This design was run with a modified .lib file in place of the original IHP SG13G2 PDK's. Gate delays, capacitances and power were changed (see the excerpt below), so these are not the results of the original IHP SG13G2. The PDK's .lef, .gds and wire RC files are unchanged.

File: src/rtl/vec_seq_pkg.sv
// ---------------------------------------------------------------------------
// vec_seq_pkg
// Shared types and constants for the vector memory sequencer.
//   state_t : sequencer FSM states (IDLE, XFER, DONE)
//   BEATS   : scalar beats per vector access for the default configuration
//   BEAT_W  : beat counter width
//   STRIDE  : byte stride between consecutive beats
// ---------------------------------------------------------------------------
package vec_seq_pkg;

    typedef enum logic [1:0] {
        IDLE = 2'd0,
        XFER = 2'd1,
        DONE = 2'd2
    } state_t;

    localparam int VEC_N  = 32;
    localparam int VEC_V  = 256;
    localparam int BEATS  = VEC_V / VEC_N;
    localparam int BEAT_W = $clog2(BEATS);
    localparam int STRIDE = VEC_N / 8;

endpackage

File: src/rtl/vec_seq_watchdog.sv
// ---------------------------------------------------------------------------
// vec_seq_watchdog
// Counts consecutive un-acknowledged beat cycles and flags a timeout so the
// sequencer can abort a transfer stuck on a dead memory port.
// Only instantiated when VEC_SEQ_TIMEOUT_EN is defined.
// Ports:
//   clk     in  clock
//   rst     in  asynchronous active-low reset
//   in_xfer in  sequencer is in XFER
//   ack     in  mem_ack for the current beat
//   timeout out abort request (combinational, valid in XFER only)
// ---------------------------------------------------------------------------
module vec_seq_watchdog
    import vec_seq_pkg::*;
#(
    parameter int TO_CYCLES = 64
) (
    input  logic clk,
    input  logic rst,
    input  logic in_xfer,
    input  logic ack,
    output logic timeout
);

    localparam int CW = (TO_CYCLES > 2) ? $clog2(TO_CYCLES) : 1;

    logic [CW-1:0] wait_cnt;

    // Cleared whenever the beat is accepted or the sequencer is not in XFER,
    // so every beat gets a fresh budget.
    always_ff @(posedge clk or negedge rst) begin
        if (!rst) begin
            wait_cnt <= '0;
        end else if (!in_xfer || ack) begin
            wait_cnt <= '0;
        end else begin
            wait_cnt <= wait_cnt + CW'(1);
        end
    end

    // wait_cnt holds the number of earlier wait cycles; including the current
    // one the count reaches TO_CYCLES-1 here, giving TO_CYCLES-1 wait cycles
    // before the abort lands in DONE.
    assign timeout = in_xfer && !ack && (wait_cnt == CW'(TO_CYCLES - 2));

endmodule

File: src/rtl/vec_mem_sequencer.sv
// ---------------------------------------------------------------------------
// vec_mem_sequencer
// Breaks one V-bit vector load/store into V/N consecutive N-bit beats on the
// scalar data-memory port, stalling Decode/Execute while it runs and
// presenting the assembled load vector to the Memory stage.
// Optional feature: define VEC_SEQ_TIMEOUT_EN to add an ack watchdog that
// aborts a stalled transfer after TO_CYCLES-1 wait cycles and raises VecErr.
// Ports:
//   clk        in  clock (rising edge)
//   rst        in  asynchronous active-low reset
//   VecStartE  in  vector memory instruction present in Execute
//   VecWriteE  in  1 = store, 0 = load
//   VecAddrE   in  byte base address
//   VecWDataE  in  store vector
//   StallVec   out pipeline hold request
//   mem_req    out beat request
//   mem_we     out beat write enable
//   mem_addr   out beat byte address
//   mem_wdata  out beat write data
//   mem_ack    in  beat accepted (may be combinational from mem_req)
//   mem_rdata  in  beat read data
//   VecRDataM  out assembled load vector
//   VecDoneM   out one-cycle completion pulse
//   VecErr     out abort flag (with VecDoneM)
// ---------------------------------------------------------------------------
module vec_mem_sequencer
    import vec_seq_pkg::*;
#(
    parameter int N         = VEC_N,
    parameter int V         = VEC_V,
    parameter int TO_CYCLES = 64
) (
    input  logic         clk,
    input  logic         rst,
    input  logic         VecStartE,
    input  logic         VecWriteE,
    input  logic [N-1:0] VecAddrE,
    input  logic [V-1:0] VecWDataE,
    output logic         StallVec,
    output logic         mem_req,
    output logic         mem_we,
    output logic [N-1:0] mem_addr,
    output logic [N-1:0] mem_wdata,
    input  logic         mem_ack,
    input  logic [N-1:0] mem_rdata,
    output logic [V-1:0] VecRDataM,
    output logic         VecDoneM,
    output logic         VecErr
);

    localparam int NBEATS = V / N;
    localparam int BW     = (NBEATS > 1) ? $clog2(NBEATS) : 1;
    localparam int STR    = N / 8;

    if (((V % N) != 0) || (N < 8) || (TO_CYCLES < 2)) begin : g_bad_params
        $error("vec_mem_sequencer: illegal parameter combination");
    end

    state_t         state;
    logic [BW-1:0]  beat;
    logic [N-1:0]   base_q;
    logic           we_q;
    logic [V-1:0]   wdata_q;
    logic [V-1:0]   rbuf;
    logic           last_beat;

    assign last_beat = (beat == BW'(NBEATS - 1));

`ifdef VEC_SEQ_TIMEOUT_EN
    logic timeout;
    logic err_q;

    vec_seq_watchdog #(
        .TO_CYCLES (TO_CYCLES)
    ) u_watchdog (
        .clk     (clk),
        .rst     (rst),
        .in_xfer (state == XFER),
        .ack     (mem_ack),
        .timeout (timeout)
    );
`endif

    always_ff @(posedge clk or negedge rst) begin
        if (!rst) begin
            state   <= IDLE;
            beat    <= '0;
            base_q  <= '0;
            we_q    <= 1'b0;
            wdata_q <= '0;
            rbuf    <= '0;
`ifdef VEC_SEQ_TIMEOUT_EN
            err_q   <= 1'b0;
`endif
        end else begin
            case (state)
                IDLE: begin
                    if (VecStartE) begin
                        base_q  <= VecAddrE;
                        we_q    <= VecWriteE;
                        wdata_q <= VecWDataE;
                        rbuf    <= '0;
                        beat    <= '0;
`ifdef VEC_SEQ_TIMEOUT_EN
                        err_q   <= 1'b0;
`endif
                        state   <= XFER;
                    end
                end
                XFER: begin
                    if (mem_ack) begin
                        if (!we_q) begin
                            rbuf[beat*N +: N] <= mem_rdata;
                        end
                        beat <= beat + BW'(1);
                        if (last_beat) begin
                            state <= DONE;
                        end
`ifdef VEC_SEQ_TIMEOUT_EN
                    end else if (timeout) begin
                        // Unreceived beats stay 0 because rbuf was cleared at start.
                        err_q <= 1'b1;
                        state <= DONE;
`endif
                    end
                end
                DONE: begin
                    state <= IDLE;
                end
                default: begin
                    state <= IDLE;
                end
            endcase
        end
    end

    // All beat outputs decode from registered state only, so they hold
    // steady across wait cycles without extra holding registers.
    assign mem_req   = (state == XFER);
    assign mem_we    = (state == XFER) && we_q;
    assign mem_addr  = (state == XFER) ? (base_q + N'(beat) * N'(STR)) : '0;
    assign mem_wdata = (state == XFER) ? wdata_q[beat*N +: N] : '0;

    // Low in DONE so the Execute register advances on the DONE cycle edge.
    assign StallVec  = ((state == IDLE) && VecStartE) || (state == XFER);
    assign VecDoneM  = (state == DONE);
    assign VecRDataM = rbuf;

`ifdef VEC_SEQ_TIMEOUT_EN
    assign VecErr = (state == DONE) && err_q;
`else
    assign VecErr = 1'b0;
`endif

endmodule
File: config.mk
export PLATFORM = ihp-sg13g2
export DESIGN_NAME = vec_mem_sequencer
export DESIGN_NICKNAME = d
export VERILOG_FILES = /design/src/rtl/vec_seq_pkg.sv /design/src/rtl/vec_seq_watchdog.sv /design/src/rtl/vec_mem_sequencer.sv
export SDC_FILE = /design/constraint.sdc
export NUM_CORES = 1
export LEC_CHECK = 0
export BUFFER_PORTS_ARGS = -buffer_cell sg13g2_buf_2
export CELL_PAD_IN_SITES_DETAIL_PLACEMENT = 1
export CELL_PAD_IN_SITES_GLOBAL_PLACEMENT = 1
export CORE_MARGIN = 30
export CORE_UTILIZATION = 30
export CTS_CLUSTER_DIAMETER = 100
export DETAILED_ROUTE_END_ITERATION = 7
export LIB_FILES = /design/modified/sg13g2_stdcell_typ_1p20V_25C.lib
export PLACE_DENSITY_LB_ADDON = 0.12
export SKIP_LAST_GASP = 1
export SYNTH_ARGS = -nofsm -noshare
export SYNTH_HDL_FRONTEND = slang
export SYNTH_SLANG_ARGS = --single-unit
File: constraint.sdc
create_clock -name clk -period 4.95 [get_ports clk]
set_clock_uncertainty 0.2 [all_clocks]
set_input_delay 0.495 -clock clk [delete_from_list [all_inputs] [get_ports clk]]
set_output_delay 0.495 -clock clk [all_outputs]
set_load 0.02 [all_outputs]
File: ihp-sg13g2_excerpts/config.mk
# From ihp-sg13g2/config.mk (excerpt)
# A value set with ?= is a default, which the design's own settings replace.
export DONT_USE_CELLS += \
sg13g2_lgcp_1 \
sg13g2_sighold \
sg13g2_slgcp_1 \
sg13g2_dfrbp_2
export MIN_ROUTING_LAYER    ?= Metal2
export MAX_ROUTING_LAYER    ?= Metal5
File: ihp-sg13g2_excerpts/tech.lef
# From ihp-sg13g2/lef/sg13g2_tech.lef (excerpt)
LAYER Metal2
  TYPE ROUTING ;
  DIRECTION VERTICAL ;
  PITCH 0.48 ;
  WIDTH 0.20 ;
END Metal2
LAYER Metal3
  TYPE ROUTING ;
  DIRECTION HORIZONTAL ;
  PITCH 0.42 ;
  WIDTH 0.20 ;
END Metal3
LAYER Metal4
  TYPE ROUTING ;
  DIRECTION VERTICAL ;
  PITCH 0.48 ;
  WIDTH 0.20 ;
END Metal4
LAYER Metal5
  TYPE ROUTING ;
  DIRECTION HORIZONTAL ;
  PITCH 0.42 ;
  WIDTH 0.20 ;
END Metal5
# From ihp-sg13g2/lef/sg13g2_stdcell.lef (excerpt)
SITE CoreSite
  CLASS CORE ;
  SIZE 0.48 BY 3.78 ;
END CoreSite
File: ihp-sg13g2_excerpts/setRC.tcl
# From ihp-sg13g2/setRC.tcl (excerpt)
# kohm/um and pF/um, for estimates until the routed wires are extracted.
set_layer_rc -layer Metal2 -resistance 2.53519E-03 -capacitance 1.69121E-04
set_layer_rc -layer Metal3 -resistance 1.54329E-03 -capacitance 1.82832E-04
set_layer_rc -layer Metal4 -resistance 6.31424E-04 -capacitance 1.66454E-04
set_layer_rc -layer Metal5 -resistance 6.84051E-04 -capacitance 8.57431E-05
set_wire_rc -signal -resistance 2.07259E-03 -capacitance 1.73072E-04
set_wire_rc -clock -resistance 2.48603E-03 -capacitance 1.44812E-04
File: ihp-sg13g2_excerpts/modified/cells.lib
/* modified .lib: these are not the original PDK's values */
/* An excerpt, not the whole library; the values are the modified ones that the flow read. Cells:
   for some kinds of gate, the type with the most instances after synthesis of run 1. Some cells of
   the worst setup path after layout of run 1 are included. Some of that path's arcs have their
   delay table, with only the index points near the path's slews and loads. Of an arc's conditions,
   only those that set its delay on the path are kept. Further tables are examples, with their first
   few index points only. Everything else is left out. */
/* /design/modified/sg13g2_stdcell_typ_1p20V_25C.lib (modified) */
library (sg13g2_stdcell_typ_1p20V_25C) {
  delay_model : table_lookup;
  capacitive_load_unit (1,pf);
  leakage_power_unit : "1pW";
  time_unit : "1ns";
  voltage_unit : "1V";
  nom_voltage : 1.2;
  power_lut_template (POWER_7x7ds1) {
    variable_1 : input_transition_time;
    variable_2 : total_output_net_capacitance;
  }
  lu_table_template (TIMING_DELAY_7x7ds1) {
    variable_1 : input_net_transition;
    variable_2 : total_output_net_capacitance;
  }
  power_lut_template (passive_POWER_7x1ds1) {
    variable_1 : input_transition_time;
  }
  cell (sg13g2_a21oi_1) {
    area : 9.072;
    pin (Y) {
      direction : "output";
      function : "!((A1*A2)+B1)";
      timing () {
        related_pin : "A1";
        timing_sense : negative_unate;
        timing_type : combinational;
        cell_fall (TIMING_DELAY_7x7ds1) {
          index_1 ("0.0186, 0.0966");
          index_2 ("0.001, 0.0234");
          values ( \
            "0.0548872, 0.186645", \
            "0.0953993, 0.245039" \
          );
        }
      }
    }
    pin (A1) {
      direction : "input";
      capacitance : 0.00298378;
      rise_capacitance : 0.00295606;
      fall_capacitance : 0.0030115;
    }
    pin (A2) {
      direction : "input";
      capacitance : 0.003019;
      rise_capacitance : 0.00306486;
      fall_capacitance : 0.00297313;
    }
    pin (B1) {
      direction : "input";
      capacitance : 0.00284951;
      rise_capacitance : 0.00291931;
      fall_capacitance : 0.00277971;
    }
  }
  cell (sg13g2_a22oi_1) {
    area : 10.8486;
    cell_leakage_power : 118.035;
    pin (Y) {
      direction : "output";
      function : "!((A1*A2)+(B1*B2))";
    }
    pin (A1) {
      direction : "input";
      capacitance : 0.00307257;
      rise_capacitance : 0.00304976;
      fall_capacitance : 0.00309538;
    }
    pin (A2) {
      direction : "input";
      capacitance : 0.00306473;
      rise_capacitance : 0.00311559;
      fall_capacitance : 0.00301389;
    }
    pin (B1) {
      direction : "input";
      capacitance : 0.00300749;
      rise_capacitance : 0.0031433;
      fall_capacitance : 0.00287169;
    }
    pin (B2) {
      direction : "input";
      capacitance : 0.00298524;
      rise_capacitance : 0.003048;
      fall_capacitance : 0.00292248;
    }
  }
  cell (sg13g2_and2_1) {
    area : 9.072;
    cell_leakage_power : 116.969;
    pin (X) {
      direction : "output";
      function : "(A*B)";
      timing () {
        related_pin : "A";
        timing_sense : positive_unate;
        timing_type : combinational;
        cell_rise (TIMING_DELAY_7x7ds1) {
          index_1 ("0.0186, 0.0966, 0.174");
          index_2 ("0.001, 0.0234, 0.039");
          values ( \
            "0.0841978, 0.171554, 0.227057", \
            "0.125079, 0.213671, 0.269077", \
            "0.151906, 0.241548, 0.297241" \
          );
        }
      }
    }
    pin (A) {
      direction : "input";
      capacitance : 0.00310192;
      rise_capacitance : 0.00310413;
      fall_capacitance : 0.0030997;
    }
    pin (B) {
      direction : "input";
      capacitance : 0.00309407;
      rise_capacitance : 0.00315919;
      fall_capacitance : 0.00302894;
    }
  }
  cell (sg13g2_buf_1) {
    area : 7.2576;
    cell_leakage_power : 71.7061;
    pin (X) {
      direction : "output";
      function : "A";
    }
    pin (A) {
      direction : "input";
      capacitance : 0.00221812;
      rise_capacitance : 0.00224688;
      fall_capacitance : 0.00218937;
    }
  }
  cell (sg13g2_buf_2) {
    area : 9.072;
    pin (X) {
      direction : "output";
      function : "A";
      timing () {
        related_pin : "A";
        timing_sense : positive_unate;
        timing_type : combinational;
        cell_fall (TIMING_DELAY_7x7ds1) {
          index_1 ("0.0966, 0.174, 0.3294");
          index_2 ("0.001, 0.0468, 0.078");
          values ( \
            "0.0827294, 0.136127, 0.166066", \
            "0.103005, 0.158021, 0.188091", \
            "0.131609, 0.190669, 0.22069" \
          );
        }
      }
    }
    pin (A) {
      direction : "input";
      capacitance : 0.00256687;
      rise_capacitance : 0.00260974;
      fall_capacitance : 0.00252401;
    }
  }
  cell (sg13g2_dfrbpq_1) {
    area : 48.9888;
    cell_leakage_power : 408.413;
    pin (Q) {
      direction : "output";
      function : "IQ";
      timing () {
        related_pin : "CLK";
        timing_sense : non_unate;
        timing_type : rising_edge;
        cell_rise (TIMING_DELAY_7x7ds1) {
          index_1 ("0.0186, 0.0966, 0.174");
          index_2 ("0.001, 0.0234");
          values ( \
            "0.126613, 0.17946", \
            "0.157045, 0.210359", \
            "0.177837, 0.231053" \
          );
        }
      }
    }
    pin (CLK) {
      direction : "input";
      capacitance : 0.00246502;
      rise_capacitance : 0.00264272;
      fall_capacitance : 0.00225769;
      internal_power () {
        rise_power (passive_POWER_7x1ds1) {
          index_1 ("0.0186, 0.0966");
          values ( \
            "0.00872697, 0.0084218" \
          );
        }
      }
    }
    pin (D) {
      direction : "input";
      capacitance : 0.00126346;
      rise_capacitance : 0.00125448;
      fall_capacitance : 0.00127245;
    }
    pin (RESET_B) {
      direction : "input";
      capacitance : 0.00452713;
      rise_capacitance : 0.00453597;
      fall_capacitance : 0.00451976;
    }
    ff (IQ,IQN) {
      clear : "RESET_B'";
      clocked_on : "CLK";
      next_state : "D";
    }
  }
  cell (sg13g2_inv_1) {
    area : 5.4432;
    cell_leakage_power : 41.5821;
    pin (Y) {
      direction : "output";
      function : "!(A)";
      timing () {
        related_pin : "A";
        timing_sense : negative_unate;
        timing_type : combinational;
        cell_rise (TIMING_DELAY_7x7ds1) {
          index_1 ("0.0186, 0.0966, 0.174");
          index_2 ("0.001, 0.0234, 0.039");
          values ( \
            "0.0166574, 0.0687665, 0.103791", \
            "0.0322651, 0.103177, 0.139597", \
            "0.040062, 0.130434, 0.171102" \
          );
        }
      }
    }
    pin (A) {
      direction : "input";
      capacitance : 0.00295347;
      rise_capacitance : 0.00300678;
      fall_capacitance : 0.00290018;
    }
  }
  cell (sg13g2_mux2_1) {
    area : 18.144;
    cell_leakage_power : 108.389;
    pin (X) {
      direction : "output";
      function : "(!S*A0)+(S*A1)";
      internal_power () {
        related_pin : "S";
        rise_power (POWER_7x7ds1) {
          index_1 ("0.0186, 0.0966, 0.174");
          index_2 ("0.001, 0.0234, 0.039");
          values ( \
            "0.00835063, 0.00870078, 0.00872608", \
            "0.0082666, 0.00859899, 0.00865272", \
            "0.00823789, 0.00850515, 0.00856182" \
          );
        }
      }
    }
    pin (A0) {
      direction : "input";
      capacitance : 0.00294738;
      rise_capacitance : 0.00299239;
      fall_capacitance : 0.00290236;
    }
    pin (A1) {
      direction : "input";
      capacitance : 0.00305769;
      rise_capacitance : 0.00310251;
      fall_capacitance : 0.00301286;
    }
    pin (S) {
      direction : "input";
      capacitance : 0.00535333;
      rise_capacitance : 0.00540239;
      fall_capacitance : 0.00530427;
    }
  }
  cell (sg13g2_mux4_1) {
    area : 38.1024;
    pin (X) {
      direction : "output";
      function : "(A0*(!S0*!S1))+(A1*(S0*!S1))+(A2*(!S0*S1))+(A3*(S0*S1))";
      timing () {
        related_pin : "S0";
        timing_sense : negative_unate;
        timing_type : combinational;
        when : "(A2 * !A3 * S1)";
        cell_fall (TIMING_DELAY_7x7ds1) {
          index_1 ("0.3294, 0.6408");
          index_2 ("0.001, 0.0234, 0.039");
          values ( \
            "0.362155, 0.460394, 0.508869", \
            "0.42989, 0.528456, 0.576771" \
          );
        }
      }
    }
    pin (A0) {
      direction : "input";
      capacitance : 0.00294934;
      rise_capacitance : 0.00299543;
      fall_capacitance : 0.00290326;
    }
    pin (A1) {
      direction : "input";
      capacitance : 0.00292532;
      rise_capacitance : 0.00296858;
      fall_capacitance : 0.00288208;
    }
    pin (A2) {
      direction : "input";
      capacitance : 0.00294791;
      rise_capacitance : 0.00299217;
      fall_capacitance : 0.00290366;
    }
    pin (A3) {
      direction : "input";
      capacitance : 0.00301338;
      rise_capacitance : 0.00305639;
      fall_capacitance : 0.00297035;
    }
    pin (S0) {
      direction : "input";
      capacitance : 0.00874371;
      rise_capacitance : 0.0104205;
      fall_capacitance : 0.00706691;
    }
    pin (S1) {
      direction : "input";
      capacitance : 0.00531913;
      rise_capacitance : 0.0053777;
      fall_capacitance : 0.00526057;
    }
  }
  cell (sg13g2_nand2_1) {
    area : 7.2576;
    cell_leakage_power : 37.373;
    pin (Y) {
      direction : "output";
      function : "!(A*B)";
      timing () {
        related_pin : "B";
        timing_sense : negative_unate;
        timing_type : combinational;
        cell_rise (TIMING_DELAY_7x7ds1) {
          index_1 ("0.0186, 0.0966");
          index_2 ("0.001, 0.0234");
          values ( \
            "0.0352172, 0.120015", \
            "0.0694747, 0.177519" \
          );
        }
      }
      internal_power () {
        related_pin : "B";
        rise_power (POWER_7x7ds1) {
          index_1 ("0.0186, 0.0966, 0.174");
          index_2 ("0.001, 0.0234, 0.039");
          values ( \
            "0.00141943, 0.00152679, 0.00150883", \
            "0.00130842, 0.00142773, 0.00143152", \
            "0.00139308, 0.00138286, 0.00140986" \
          );
        }
      }
    }
    pin (A) {
      direction : "input";
      capacitance : 0.00271277;
      rise_capacitance : 0.00275198;
      fall_capacitance : 0.00267357;
    }
    pin (B) {
      direction : "input";
      capacitance : 0.00279943;
      rise_capacitance : 0.00291027;
      fall_capacitance : 0.00268859;
    }
  }
  cell (sg13g2_nor2_1) {
    area : 7.2576;
    cell_leakage_power : 48.0956;
    pin (Y) {
      direction : "output";
      function : "!(A+B)";
      timing () {
        related_pin : "A";
        timing_sense : negative_unate;
        timing_type : combinational;
        cell_rise (TIMING_DELAY_7x7ds1) {
          index_1 ("0.0186, 0.0966");
          index_2 ("0.001, 0.0234, 0.039");
          values ( \
            "0.0570491, 0.235167, 0.357267", \
            "0.0892304, 0.277494, 0.400005" \
          );
        }
      }
    }
    pin (A) {
      direction : "input";
      capacitance : 0.00276702;
      rise_capacitance : 0.00274108;
      fall_capacitance : 0.00279295;
    }
    pin (B) {
      direction : "input";
      capacitance : 0.00265634;
      rise_capacitance : 0.00272342;
      fall_capacitance : 0.00258926;
    }
  }
  cell (sg13g2_o21ai_1) {
    area : 9.072;
    cell_leakage_power : 73.4512;
    pin (Y) {
      direction : "output";
      function : "!((A1+A2)*B1)";
      timing () {
        related_pin : "A1";
        timing_sense : negative_unate;
        timing_type : combinational;
        cell_rise (TIMING_DELAY_7x7ds1) {
          index_1 ("0.0186, 0.0966, 0.174");
          index_2 ("0.001, 0.0234");
          values ( \
            "0.0741941, 0.248226", \
            "0.105837, 0.284196", \
            "0.126411, 0.314979" \
          );
        }
      }
    }
    pin (A1) {
      direction : "input";
      capacitance : 0.00323669;
      rise_capacitance : 0.00332561;
      fall_capacitance : 0.00314776;
    }
    pin (A2) {
      direction : "input";
      capacitance : 0.00320698;
      rise_capacitance : 0.00338644;
      fall_capacitance : 0.00302751;
    }
    pin (B1) {
      direction : "input";
      capacitance : 0.00308124;
      rise_capacitance : 0.00316764;
      fall_capacitance : 0.00299485;
    }
  }
  cell (sg13g2_or3_1) {
    area : 12.7008;
    cell_leakage_power : 59.7423;
    pin (X) {
      direction : "output";
      function : "(A+B+C)";
      timing () {
        related_pin : "A";
        timing_sense : positive_unate;
        timing_type : combinational;
        cell_rise (TIMING_DELAY_7x7ds1) {
          index_1 ("0.0186, 0.0966, 0.174");
          index_2 ("0.001, 0.0234");
          values ( \
            "0.0561641, 0.115011", \
            "0.0917345, 0.150925", \
            "0.115918, 0.176058" \
          );
        }
      }
    }
    pin (A) {
      direction : "input";
      capacitance : 0.0022051;
      rise_capacitance : 0.00221409;
      fall_capacitance : 0.00219611;
    }
    pin (B) {
      direction : "input";
      capacitance : 0.00214849;
      rise_capacitance : 0.00217972;
      fall_capacitance : 0.00211725;
    }
    pin (C) {
      direction : "input";
      capacitance : 0.00204262;
      rise_capacitance : 0.00212448;
      fall_capacitance : 0.00196076;
    }
  }
  cell (sg13g2_tielo) {
    area : 7.2576;
    cell_leakage_power : 33.5518;
    pin (L_LO) {
      direction : "output";
      function : "0";
    }
  }
  cell (sg13g2_xnor2_1) {
    area : 14.5152;
    cell_leakage_power : 124.651;
    pin (Y) {
      direction : "output";
      function : "!(A^B)";
      timing () {
        related_pin : "A";
        timing_sense : non_unate;
        timing_type : combinational;
        cell_rise (TIMING_DELAY_7x7ds1) {
          index_1 ("0.0186, 0.0966, 0.174");
          index_2 ("0.001, 0.0234");
          values ( \
            "0.0707149, 0.24234", \
            "0.106519, 0.284158", \
            "0.128761, 0.320277" \
          );
        }
      }
    }
    pin (A) {
      direction : "input";
      capacitance : 0.00489096;
      rise_capacitance : 0.00491983;
      fall_capacitance : 0.00486208;
    }
    pin (B) {
      direction : "input";
      capacitance : 0.00442683;
      rise_capacitance : 0.00444536;
      fall_capacitance : 0.0044083;
    }
  }
}
# results with the modified .lib
# --- Yosys cells after proc, flatten, opt, wreduce, memory -nomap -nowiden ---
# Index checks and enable logic that the tools add are counted.
totals:
  ff_bits: 550
  inputBits: 325
  out_inout_bits: 325
  wordCells: 42
classes:
  add_sub_neg: 3
  eq_ne: 7
  shifts: 3
  mux: 14
  n_reduce_logical: 9
op_table:
  columns: ["op", "count"]
  rows:
  - ["$mux 256", 3]
  - ["$pmux 256 s2", 1]
  - ["$bwmux 256", 1]
  - ["$shift 32x34->256 const A", 1]
  - ["$shiftx 256x9->32", 1]
  - ["$shiftx 32x34->256", 1]
  - ["$mux 32", 2]
  - ["$neg 8->34", 1]
  - ["$add 32x5->32", 1]
  - ["$mux 2", 3]
  - ["$mux 3", 2]
  - ["$pmux 3 s2", 1]
  - ["$reduce_and 3->1", 2]
  - ["$ne 2x1->1 const B", 2]
  - ["$ne 2x2->1 const B", 2]
  - ["$pmux 2 s2", 1]
  - ["$reduce_and 4->1", 1]
  - ["$add 3x1->3 const B", 1]
  - ["$eq 3x3->1 const B", 1]
  - ["$eq 2x1->1 const B", 1]
  - ["$eq 2x2->1 const B", 1]
  - ["$logic_and 1x1->1", 2]
  - ["$logic_not 2->1", 1]
  - ["$reduce_and 2->1", 1]
  - ["2 further kinds", 2]

# --- Depth between registers and ports, before layout ---
# Gate-level depths: netlist of run 1.
depth:
  word_depth: 6
  ltp_mapped: 11
  depth_no_buf: 6

# --- Worst setup path after synthesis of run 1 ---
# Ideal clock, no wire load.
synth_path:
  path_kind: "register to output"
  start: "register base_q[10]"
  end: "output port mem_addr[26]"
  arrival_time_ns: 1.448
  required_time_ns: 4.255
  path_slack_ns: 2.807
  stages_incl_launch_ff: 8
  cell_sequence: "dfrbpq_1 -> buf_16 -> and4_2 -> nand4_1 -> buf_4 -> nor4_2 -> nand3_1 -> a21oi_1"
synth_via:
  elab_chain_cells: 2
synth_lines:
  columns: ["item", "line_no", "text"]
  rows:
  - ["start, declared", "vec_mem_sequencer.sv:61", "logic [N-1:0] base_q;"]
  - ["start signal, assigned", "vec_mem_sequencer.sv:99", "base_q <= VecAddrE;"]
  - ["$add 32x5->32", "vec_mem_sequencer.sv:141", "assign mem_addr = (state == XFER) ? (base_q + N'(beat) * N'(STR)) : '0;"]
  - ["$mux 32", "vec_mem_sequencer.sv:141", null]
  - ["end, declared", "vec_mem_sequencer.sv:42", "output logic [N-1:0] mem_addr,"]
# Every way passes these cells.

# --- Worst setup path after layout of run 1 ---
layout_path:
  start: "register beat[0]"
  end: "output port mem_wdata[15]"
layout_via:
  elab_chain_cells: 2
layout_lines:
  columns: ["item", "line_no", "text"]
  rows:
  - ["start, declared", "vec_mem_sequencer.sv:60", "logic [BW-1:0] beat;"]
  - ["start signal, assigned", "vec_mem_sequencer.sv:115", "beat <= beat + BW'(1);"]
  - ["$shiftx 256x9->32", "vec_mem_sequencer.sv:142", "assign mem_wdata = (state == XFER) ? wdata_q[beat*N +: N] : '0;"]
  - ["$mux 32", "vec_mem_sequencer.sv:142", null]
  - ["end, declared", "vec_mem_sequencer.sv:43", "output logic [N-1:0] mem_wdata,"]
# Every way passes these cells.

# --- Cells and area after synthesis of run 1, for the excerpt's cell types ---
synth_cells_by_type:
  columns: ["cell", "count", "area_um2"]
  rows:
  - ["dfrbpq_1", 550, 26943.8]
  - ["nand2_1", 416, 3019.2]
  - ["mux2_1", 282, 5116.6]
  - ["o21ai_1", 184, 1669.2]
  - ["buf_1", 160, 1161.2]
  - ["inv_1", 109, 593.3]
  - ["a22oi_1", 98, 1063.2]
  - ["mux4_1", 64, 2438.6]
  - ["a21oi_1", 42, 381.0]
  - ["buf_2", 41, 372.0]
  - ["nor2_1", 37, 268.5]
  - ["xnor2_1", 20, 290.3]
  - ["and2_1", 8, 72.6]
  - ["or3_1", 2, 25.4]
  - ["tielo", 1, 7.3]
  - ["other types (22)", 81, 1124.9]
  - ["total", 2095, 44547.1]

# --- Slew, load and delay along the final worst setup path of run 1 ---
# Extracted parasitics: loads include the wires, and delays are computed at the effective capacitance, not at the whole load.
layout_path_start:
  path_kind: "register to output"
  launch_clk_at_ns: 0.2775
layout_arcs:
  columns: ["cell", "pins", "edges", "input_wire_delay_ns", "input_slew_ns", "load_pF", "cell_delay_ns"]
  rows:
  - ["dfrbpq_1", "CLK->Q", "rise->rise", 0.0000, 0.0205, 0.0230, 0.1792]
  - ["buf_1", "A->X", "rise->rise", 0.0001, 0.0808, 0.0393, 0.1581]
  - ["buf_1", "A->X", "rise->rise", 0.0013, 0.1406, 0.1127, 0.3432]
  - ["buf_1", "A->X", "rise->rise", 0.0063, 0.3900, 0.0457, 0.2322]
  - ["buf_1", "A->X", "rise->rise", 0.0003, 0.1632, 0.0727, 0.2586]
  - ["buf_1", "A->X", "rise->rise", 0.0006, 0.2546, 0.0987, 0.3353]
  - ["mux4_1", "S0->X", "rise->fall", 0.0033, 0.3436, 0.0051, 0.3830]
  - ["nand2_1", "B->Y", "fall->rise", 0.0001, 0.0607, 0.0042, 0.0674]
  - ["a21oi_1", "A1->Y", "rise->fall", 0.0000, 0.0566, 0.0100, 0.1309]
  - ["buf_2", "A->X", "fall->fall", 0.0002, 0.1233, 0.0272, 0.1202]
layout_capture:
  arrival_time_ns: 2.4985
  required_time_ns: 4.2550
  path_slack_ns: 1.7565

# results with the modified .lib
==> results.sh, run 1 <==
export IMPL_outcome="finished, violations left"
export IMPL_violations="fanout limit"
export IMPL_clkPwrFrac=0.248
export IMPL_timing_final_crit_share=0.6451
export IMPL_finalSetupViolations=0
export IMPL_cts_root_buf="buf_16"
export IMPL_rows=101
export IMPL_tritoncts="done"
export IMPL_synth_top_area_frac=0.6048
export IMPL_cell_internal_pwr_mw=12.05
export IMPL_p_sw_mw=5.289
export IMPL_nWellTaps=0
export IMPL_grt_pass1_vias=20620
export IMPL_syn_nets=2420
export IMPL_synthTopCellsByArea="dfrbpq_1 60%, mux2_1 11%, nand2_1 6.8%"
export IMPL_finalHoldViolations=0
export IMPL_post_dp_hpwl_um=120100
export IMPL_io_pin_count=650
export IMPL_htree_levels=4
export IMPL_synth_avg_cell_area_sq_um=21.27
export IMPL_synth_top_cell_by_area="dfrbpq_1"
export IMPL_maxCapViolCount=0
export IMPL_rsz0062_at_grt="no"
export IMPL_postCtsHoldBufs=0
export IMPL_crit_arrival_ns=2.50
export IMPL_die_height_um=445.4
export IMPL_cts_resized=0
export IMPL_tns_ns=0
export IMPL_required_ns=4.26
export IMPL_p_comb_frac=0.304
export IMPL_yosysUniqueCellTypes=37
export IMPL_synth_area_sq_um=44550
export IMPL_ant_nets=0
export IMPL_drt_total_wl_um=145500
export IMPL_crit_path_start_kind="flip-flop"
export IMPL_post_drt_wl_per_cell_um=50.01
export IMPL_drive_above_1_share=0.2605
export IMPL_clk_pin_slew_ns=0.02
export IMPL_critPathKind="flip-flop to output pin"
export IMPL_fin_nets=3223
export IMPL_n_antenna_cell=0
export IMPL_netSwitchingFraction=0.3050
export IMPL_antenna_found_initial=0
export IMPL_yosysWarnings=1
export IMPL_dr_pass1_iters=6
export IMPL_drt_iter0_markers=828
export IMPL_clock_latency_ns=0.28
export IMPL_place_congestion=0.6094
export IMPL_start_util=0.3031
export IMPL_drv_fanout=1
export IMPL_p_total_mw=17.34
export IMPL_hold_end="VecRDataM[197]$_DFFE_PN0P_"
export IMPL_cts_inserted_buffers=87
export IMPL_max_slew_margin_rel=0.6095
export IMPL_clk_path_buf_depth=3
export IMPL_worst_slew_pin_slew_ns=0.9791
export IMPL_min_period_ns=3.193
export IMPL_p_leak_nw=3499
export IMPL_areaGrowthSynthToFinish_pct=23.61
export IMPL_crit_fanout=8
export IMPL_hold_path_class="flip-flop to flip-flop"
export IMPL_whs_ns=0.05555
export IMPL_post_route_drc_count=0
export IMPL_ir_drop_mv=16.96
export IMPL_ys_seq_area_frac=0.6048
export IMPL_postSynthCellCount=2095
export IMPL_dieArea_sq_um=198300
export IMPL_postCtsSetupRepairBufs=0
export IMPL_vias_per_cell=6.325
export IMPL_drv_slew=0
export IMPL_p_seq_frac=0.448
export IMPL_power_density_nw_per_um2=314.9
export IMPL_grt_max_degree=17
export IMPL_fmax_ghz=0.3131
export IMPL_worst_r2r_cell_count=8
export IMPL_track_usage=0.09242
export IMPL_clkSinkCount=550
export IMPL_hold_path_depth=2
export IMPL_port_buffer_count=648
export IMPL_grt_remaining_overflow=0
export IMPL_coreArea_sq_um=147000
export IMPL_grt_first_pass_wirelength_um=196500
export IMPL_synth_seq_cells=550
export IMPL_r2r_end="wdata_q[69]$_DFFE_PN0P_"
export IMPL_num_vias=18410
export IMPL_r2r_start="state[0]$_DFFE_PN0P_"
export IMPL_r2r_slack_ns=2.38
export IMPL_die_width_um=445.4
export IMPL_hp_start="VecRDataM[197]$_DFFE_PN0P_"
export IMPL_setup_worst_path_end_class="output pin"
## sequential cells by signal, summed over array words and instances (netlist names)
signal and cells:
we_q 1, beat 3, base_q 32, state 2, wdata_q 256, VecRDataM 256
## area by class of cell
| class | instances | area [sq um] |
|---|---|---|
| clock buffer | 100 | 4463 |
| clock inverter | 1 | 7.258 |
| fill | 9718 | 91900 |
| inverter | 110 | 600.6 |
| multi-input combinational | 1219 | 15130 |
| sequential | 550 | 26940 |
| tie | 1 | 7.258 |
| timing repair buffer | 929 | 7920 |
## stage by stage
step	instance area (sq um)	instances	utilization	setup slack (ns)
floorplan	44550	2095	-	2.807
global placement	50600	2809	0.3443	1.934
detailed placement	50600	2809	0.3443	1.891
CTS	55070	2910	0.3747	1.649
global route	55070	2910	0.3747	1.508
finish	55070	2910	0.3747	1.757
## power groups by stage
stage / registers (mW) / logic, mW / clock network, mW
2_1_floorplan: 7.78 / 2.92 / 0
3_3_place_gp: 7.79 / 5.32 / 0
3_5_place_dp: 7.80 / 5.38 / 0
4_1_cts: 7.78 / 5.39 / 4.33
5_1_grt: 7.93 / 5.78 / 4.50
6_report: 7.76 / 5.28 / 4.30
## kinds of logic (layout without fill, tap and decap cells)
kind of cell           count (synthesis)  count (layout)  synth area share
multiplexers                         347             347            0.1700
buffers and inverters                325            1140           0.05547
other                                  1               1         0.0001629
AND/OR/NAND/NOR                      517             517           0.08977
flip-flops                           550             550            0.6048
AO/OA/AOI/OAI                        333             333           0.07254
XOR/XNOR                              22              22          0.007168
## routing by layer
metal,GRT usage,share of wire,wire (um)
Metal2,0.2090,0.50,73060
Metal3,0.1636,0.49,71020
Metal4,0.0008199,0.0098,1429
Metal5,0,0.000021,3
## worst max-delay path by stage
| stage | to | from | cells past startpoint |
|---|---|---|---|
| after floorplan | mem_addr[26] | base_q[10]$_DFFE_PN0P_ | 7 |
| after global placement | wdata_q[8]$_DFFE_PN0P_ | VecStartE | 8 |
| after detailed placement | wdata_q[70]$_DFFE_PN0P_ | VecStartE | 8 |
| after CTS | mem_wdata[27] | beat[0]$_DFFE_PN0P_ | 9 |
| after global routing | mem_wdata[15] | beat[0]$_DFFE_PN0P_ | 9 |
| final | mem_wdata[15] | beat[0]$_DFFE_PN0P_ | 9 |
## layout by cell type (no fill, tap or decap), types with 7 or more instances in the layout
master	n
and2_1	8
mux4_1	64
nand4_1	10
xnor2_1	20
a22oi_1	98
nand2_1	416
nand3_1	8
buf_2	651
buf_1	280
a21oi_1	42
dfrbpq_1	550
a21o_1	7
nor4_1	11
mux2_1	282
o21ai_1	184
buf_16	98
nor2_1	37
inv_1	109
## Yosys cell counts, drive strengths merged
| cell type | number |
|---|---|
| nand3 | 8 |
| a221oi | 2 |
| nand2b | 5 |
| a22oi | 98 |
| nand2 | 416 |
| nor2 | 37 |
| nand4 | 10 |
| xor2 | 2 |
| mux4 | 64 |
| buf | 215 |
| and2 | 8 |
| inv | 110 |
| dfrbpq | 550 |
| nand3b | 3 |
| nor4 | 13 |
| or2 | 2 |
| xnor2 | 20 |
| o21ai | 184 |
| and3 | 3 |
| and4 | 3 |
| nor3 | 5 |
| mux2 | 283 |
| tielo | 1 |
| nor2b | 1 |
| or3 | 3 |
| a21o | 7 |
| a21oi | 42 |
## worst max-delay path: stages (launching register included)
cell,delay (ns)
dfrbpq_1,0.18
buf_1,0.16
buf_1,0.34
buf_1,0.23
buf_1,0.26
buf_1,0.34
mux4_1,0.38
nand2_1,0.07
a21oi_1,0.13
buf_2,0.12
No activity file was read; power rests on OpenSTA's default activity.
==> run 2, diff against run 1 <==
Settings changed: ABC_AREA from default to 1.
Clock period 4.95 ns to 2.8 ns, I/O delays scaled along.
# results with the modified .lib
==> results.sh, run 2 <==
export IMPL_outcome="finished, violations left"
export IMPL_violations="fanout limit, setup timing"
export IMPL_ir_drop_mv=5.907
export IMPL_worst_slew_pin_slew_ns=0.6855
export IMPL_clock_latency_ns=0.28
export IMPL_timing_final_crit_share=1.099
export IMPL_min_period_ns=3.077
export IMPL_synth_area_sq_um=44200
export IMPL_clk_pin_slew_ns=0.02
export IMPL_dieArea_sq_um=197000
export IMPL_grt_first_pass_wirelength_um=216400
export IMPL_hold_path_class="flip-flop to flip-flop"
export IMPL_final_util=0.4199
export IMPL_highest_layer="Metal5"
export IMPL_clk_path_buf_depth=3
export IMPL_ant_nets=0
export IMPL_maxCapViolCount=0
export IMPL_yosysWarnings=1
export IMPL_die_height_um=443.9
export IMPL_cts_inserted_buffers=87
export IMPL_critPathKind="flip-flop to output pin"
export IMPL_htree_levels=4
export IMPL_ys_flop_type="dfrbpq_1"
export IMPL_synth_compound_area_frac=0.1050
export IMPL_synth_xor_area_share=0.0003284
export IMPL_io_pin_count=650
export IMPL_rsz0062_at_grt="yes"
export IMPL_drt_total_wl_um=156000
export IMPL_nWellTaps=0
export IMPL_postSynthCellCount=2277
export IMPL_post_synth_and_or_nand_nor_area_fraction=0.1041
export IMPL_areaGrowthSynthToFinish_pct=39.08
export IMPL_metal2_length_um=82030
export IMPL_vias_per_cell=6.185
export IMPL_ys_seq_area_frac=0.6096
export IMPL_dp_slack_ns=0.04937
export IMPL_antenna_found_initial=2
export IMPL_tritoncts="done"
export IMPL_synth_seq_cells=550
export IMPL_grt_pass1_vias=24200
export IMPL_r2r_start="state[1]$_DFFE_PN0P_"
export IMPL_r2r_end="VecRDataM[46]$_DFFE_PN0P_"
export IMPL_hold_end="VecRDataM[180]$_DFFE_PN0P_"
export IMPL_drt_iter0_markers=1060
export IMPL_dr_pass1_iters=4
export IMPL_clkSinkCount=550
export IMPL_setup_worst_path_end_class="output pin"
export IMPL_fmax_ghz=0.3250
export IMPL_die_width_um=443.9
export IMPL_required_ns=2.32
export IMPL_fin_nets=3866
export IMPL_r2r_slack_ns=0.44
export IMPL_start_util=0.3019
export IMPL_place_congestion=0.5933
export IMPL_p_leak_nw=3273
export IMPL_crit_arrival_ns=2.60
export IMPL_track_usage=0.09963
export IMPL_synthMuxAreaShare=0.1088
export IMPL_rows=101
export IMPL_crit_path_start_kind="flip-flop"
export IMPL_routed_wl_metal4_um=2224
export IMPL_syn_nets=2602
export IMPL_grt_remaining_overflow=0
export IMPL_coreArea_sq_um=146400
export IMPL_synth_most_common_cell="dfrbpq_1"
export IMPL_mostFrequentLayoutCell="buf_2"
export IMPL_max_slew_margin_rel=0.7266
export IMPL_cts_root_buf="buf_16"
export IMPL_dpl_instance_area_sq_um=51470
export IMPL_grt_max_degree=17
export IMPL_crit_fanout=2
export IMPL_synth_top_cell_by_area="dfrbpq_1"
export IMPL_drv_slew=0
export IMPL_post_dp_hpwl_um=121900
export IMPL_num_vias=21980
export IMPL_synth_top_area_frac=0.6096
export IMPL_finalHoldViolations=0
export IMPL_worst_slack_ns=-0.2772
export IMPL_drive_above_1_share=0.2328
export IMPL_synth_avg_cell_area_sq_um=19.41
export IMPL_drv_fanout=2
export IMPL_power_density_nw_per_um2=455.5
export IMPL_yosysUniqueCellTypes=31
export IMPL_yosys_top_cells_count="550 x dfrbpq_1, 284 x o21ai_1, 268 x inv_1"
export IMPL_hp_start="VecRDataM[180]$_DFFE_PN0P_"
export IMPL_worst_r2r_cell_count=11
export IMPL_dr_wl_metal3_um=71700
export IMPL_stdcell_count=3554
export IMPL_final_area_sq_um=61480
export IMPL_dp_cells=3094
export IMPL_synthTopCellsByArea="dfrbpq_1 61%, mux2_1 11%, o21ai_1 5.8%"
export IMPL_post_drt_wl_per_cell_um=43.89
export IMPL_post_route_drc_count=0
export IMPL_synth_comb_area_leader="multiplexers"
export IMPL_port_buffer_count=648
export IMPL_finalSetupViolations=10
export IMPL_hold_path_depth=2
export IMPL_layout_cells_most_common_list="682 x buf_2, 547 x dfrbpq_1, 384 x buf_1"
-- run 2: worst max-delay path: stages (launching register included) --
cell and delay, ns:
dfrbpq_2 0.15, nand2_2 0.08, o21ai_1 0.11, buf_2 0.09, buf_1 0.06, nand2_2 0.08
nand2_2 0.06, nand4_1 0.17, or4_1 0.18, or4_1 0.15, or4_1 0.16, or4_1 0.16
or4_1 0.17, or4_1 0.18, buf_2 0.09, or3_1 0.14, nand2_2 0.05, nor2b_2 0.13
buf_2 0.10
-- run 2: timing repair --
| action | CTS | global route |
|---|---|---|
| endpoints found under the setup margin | 10 | 19 |
| pin swaps | 5 | 10 |
| hold endpoints to repair | 347 | 7 |
| hold buffers | 314 | 3 |
| gates cloned | 0 | 0 |
| resized for setup | 9 | 11 |
| setup buffers | 40 | 9 |
-- run 2: final cells by class --
class / instances / area (sq um)
Multi-Input combinational cell: 1232 / 14120
Inverter: 268 / 1459
Antenna cell: 1 / 5.443
Clock inverter: 4 / 32.66
Fill cell: 9691 / 84940
Clock buffer: 97 / 4400
Sequential cell: 550 / 26950
Timing Repair Buffer: 1401 / 14500
Tie cell: 1 / 7.258
-- run 2: worst max-delay path by stage --
stage	from	endpoint	slack (ns)
global route	beat[0]$_DFFE_PN0P_	mem_addr[29]	-0.47
detailed placement	beat[1]$_DFFE_PN0P_	mem_addr[29]	0.05
CTS	base_q[2]$_DFFE_PN0P_	mem_addr[4]	-0.24
floorplan	beat[0]$_DFFE_PN0P_	mem_addr[29]	-0.07
global placement	beat[1]$_DFFE_PN0P_	mem_addr[28]	0.05
finish	beat[0]$_DFFE_PN0P_	mem_addr[31]	-0.28
-- run 2: cell families after synthesis --
family | count (synthesis)
XOR/XNOR | 1
buffers and inverters | 494
AO/OA/AOI/OAI | 467
flip-flops | 550
other | 1
AND/OR/NAND/NOR | 499
multiplexers | 265
-- run 2: stage by stage --
stage | power (mW) | hold slack, ns | TNS (ns)
2_1_floorplan | 16.36 | 0.04744 | -0.1514
3_3_place_gp | 20.05 | 0.04482 | 0
3_5_place_dp | 20.20 | 0.04969 | 0
4_1_cts | 28.15 | 0.001232 | -1.653
5_1_grt | 29.34 | 0.01032 | -4.613
6_report | 28.01 | 0.05388 | -1.975
-- run 2: report_power, final --
part           internal (mW)  switching, mW  total [mW]
sequential              11.3           1.00        12.3
combinational           3.31           4.90        8.21
clock                   5.09           2.45        7.54
-- run 2: per-layer routing --
layer	track usage	vias to the layer above
Metal3	0.1662	282
Metal4	0.001604	8
Metal5	0	-
Metal2	0.2372	10810
Metal1	-	10880
==> run 3, diff against run 2 <==
Settings changed: ABC_AREA 1 to default, CTS_CLUSTER_DIAMETER 100 to 150, PLACE_DENSITY from default to 0.7, PLACE_DENSITY_LB_ADDON 0.12 to default.
# results with the modified .lib
==> results.sh, run 3 (synthesis results as in run 1) <==
export IMPL_cts_root_buf="buf_16"
export IMPL_cpMostUsedCell="buf_1"
export IMPL_fin_nets=3580
export IMPL_final_util=0.4130
export IMPL_grt_first_pass_wirelength_um=210200
export IMPL_antenna_found_initial=10
export IMPL_vias_per_cell=6.347
export IMPL_tns_ns=0
export IMPL_dp_slack_ns=0.4610
export IMPL_critPathKind="flip-flop to output pin"
export IMPL_nWellTaps=0
export IMPL_crit_path_max_incr_delay_ns=0.28
export IMPL_timing_final_crit_share=0.8936
export IMPL_setup_worst_path_end_class="output pin"
export IMPL_dieArea_sq_um=198300
export IMPL_power_density_nw_per_um2=515.4
export IMPL_rsz0062_at_grt="no"
export IMPL_clkSinkCount=550
export IMPL_post_drt_wl_per_cell_um=47.24
export IMPL_htree_levels=4
export IMPL_critPathBufInv=4
export IMPL_die_height_um=445.4
export IMPL_min_period_ns=2.502
export IMPL_drt_iter0_markers=1086
export IMPL_cts_resized=0
export IMPL_fmax_ghz=0.3997
export IMPL_maxCapViolCount=0
export IMPL_grt_remaining_overflow=0
export IMPL_outcome="finished, violations left"
export IMPL_grt_max_degree=17
export IMPL_start_util=0.3031
export IMPL_io_pin_count=650
export IMPL_port_buffer_count=648
export IMPL_post_route_drc_count=0
export IMPL_clk_path_buf_depth=3
export IMPL_tritoncts="done"
export IMPL_hold_path_class="flip-flop to flip-flop"
export IMPL_cp_top_family="buffers and inverters"
export IMPL_crit_path_start_kind="flip-flop"
export IMPL_finalSetupViolations=0
export IMPL_drv_slew=0
export IMPL_whs_ns=0.05384
export IMPL_areaGrowthSynthToFinish_pct=36.24
export IMPL_crit_fanout=8
export IMPL_final_area_sq_um=60700
export IMPL_worst_slack_ns=0.2980
export IMPL_post_dp_hpwl_um=114400
export IMPL_violations="fanout limit"
export IMPL_drive_above_1_share=0.2363
export IMPL_crit_path_top_delay_cell="mux4_1"
export IMPL_track_usage=0.09736
export IMPL_drt_total_wl_um=154900
export IMPL_finalHoldViolations=0
export IMPL_path_cells="buf_1, buf_1, buf_1, mux4_1, nand2_1, a21oi_1, buf_2"
export IMPL_num_vias=20810
export IMPL_layout_cells_most_common_list="659 x buf_2, 550 x dfrbpq_1, 416 x nand2_1"
export IMPL_p_leak_nw=3328
export IMPL_mostFrequentLayoutCell="buf_2"
export IMPL_clk_pin_slew_ns=0.02
export IMPL_coreArea_sq_um=147000
export IMPL_die_width_um=445.4
export IMPL_place_congestion=0.6358
export IMPL_required_ns=2.32
export IMPL_ir_drop_mv=8.740
export IMPL_dpl_instance_area_sq_um=50870
export IMPL_worst_slew_pin_slew_ns=0.5626
export IMPL_drv_fanout=1
export IMPL_rows=101
export IMPL_ant_nets=0
export IMPL_cts_inserted_buffers=87
export IMPL_clock_latency_ns=0.28
export IMPL_grt_pass1_vias=22450
export IMPL_max_slew_margin_rel=0.7756
export IMPL_crit_arrival_ns=2.02
export IMPL_dr_pass1_iters=5
==> run 3: layer usage <==
layer,routed length [um],GRT usage,vias to the layer above
Metal1,-,-,10020
Metal2,75970,0.2185,10420
Metal3,75730,0.1715,363
Metal4,3175,0.003574,6
Metal5,31,0,-
==> run 3: report_power, final <==
part,total [mW],internal (mW),switching (mW)
combinational,9.94,4.26,5.68
clock,7.60,5.14,2.46
sequential,13.7,12.2,1.57
total,31.3,21.6,9.71
==> run 3: metrics by stage <==
stage / cells / power (mW)
floorplan: 2095 / 18.91
global placement: 2839 / 22.96
detailed placement: 2839 / 23.11
CTS: 3257 / 31.03
global route: 3279 / 32.57
finish: 3279 / 31.28
==> run 3: worst reg2reg max path, stage by stage, from the launching register on <==
cell and delay (ns):
dfrbpq_1 0.25, buf_1 0.19, nand2_1 0.19, nor2_1 0.51
buf_1 0.18, buf_1 0.16, nand2_1 0.16, o21ai_1 0.16
==> run 3: worst paths after layout <==
check,depth (start not counted),slack (ns),startpoint,end
min in group asynchronous,3,0.48,rst,wdata_q[20]$_DFFE_PN0P_
setup reg to reg,7,0.72,beat[1]$_DFFE_PN0P_,VecRDataM[119]$_DFFE_PN0P_
hold / removal,2,0.05,VecRDataM[73]$_DFFE_PN0P_,VecRDataM[73]$_DFFE_PN0P_
hold reg to reg,2,0.05,VecRDataM[73]$_DFFE_PN0P_,VecRDataM[73]$_DFFE_PN0P_
max in group asynchronous,7,1.18,rst,wdata_q[73]$_DFFE_PN0P_
setup / recovery,7,0.30,beat[1]$_DFFE_PN0P_,mem_wdata[23]
==> run 3: repair_timing <==
action,CTS,global route
hold endpoints to repair,437,6
setup endpoints to repair,0,3
hold buffers,317,5
setup buffers,0,5
==> run 3: cell type report <==
| type | instances | area (sq um) |
|---|---|---|
| repair buffers | 1286 | 13490 |
| inverters | 110 | 600.6 |
| clock buffers | 99 | 4447 |
| multi-input cells | 1219 | 15130 |
| flip-flops and latches | 550 | 26940 |
| clock inverters | 2 | 14.52 |
| diodes | 12 | 65.32 |
| fillers | 9564 | 86270 |
| tie cells | 1 | 7.258 |
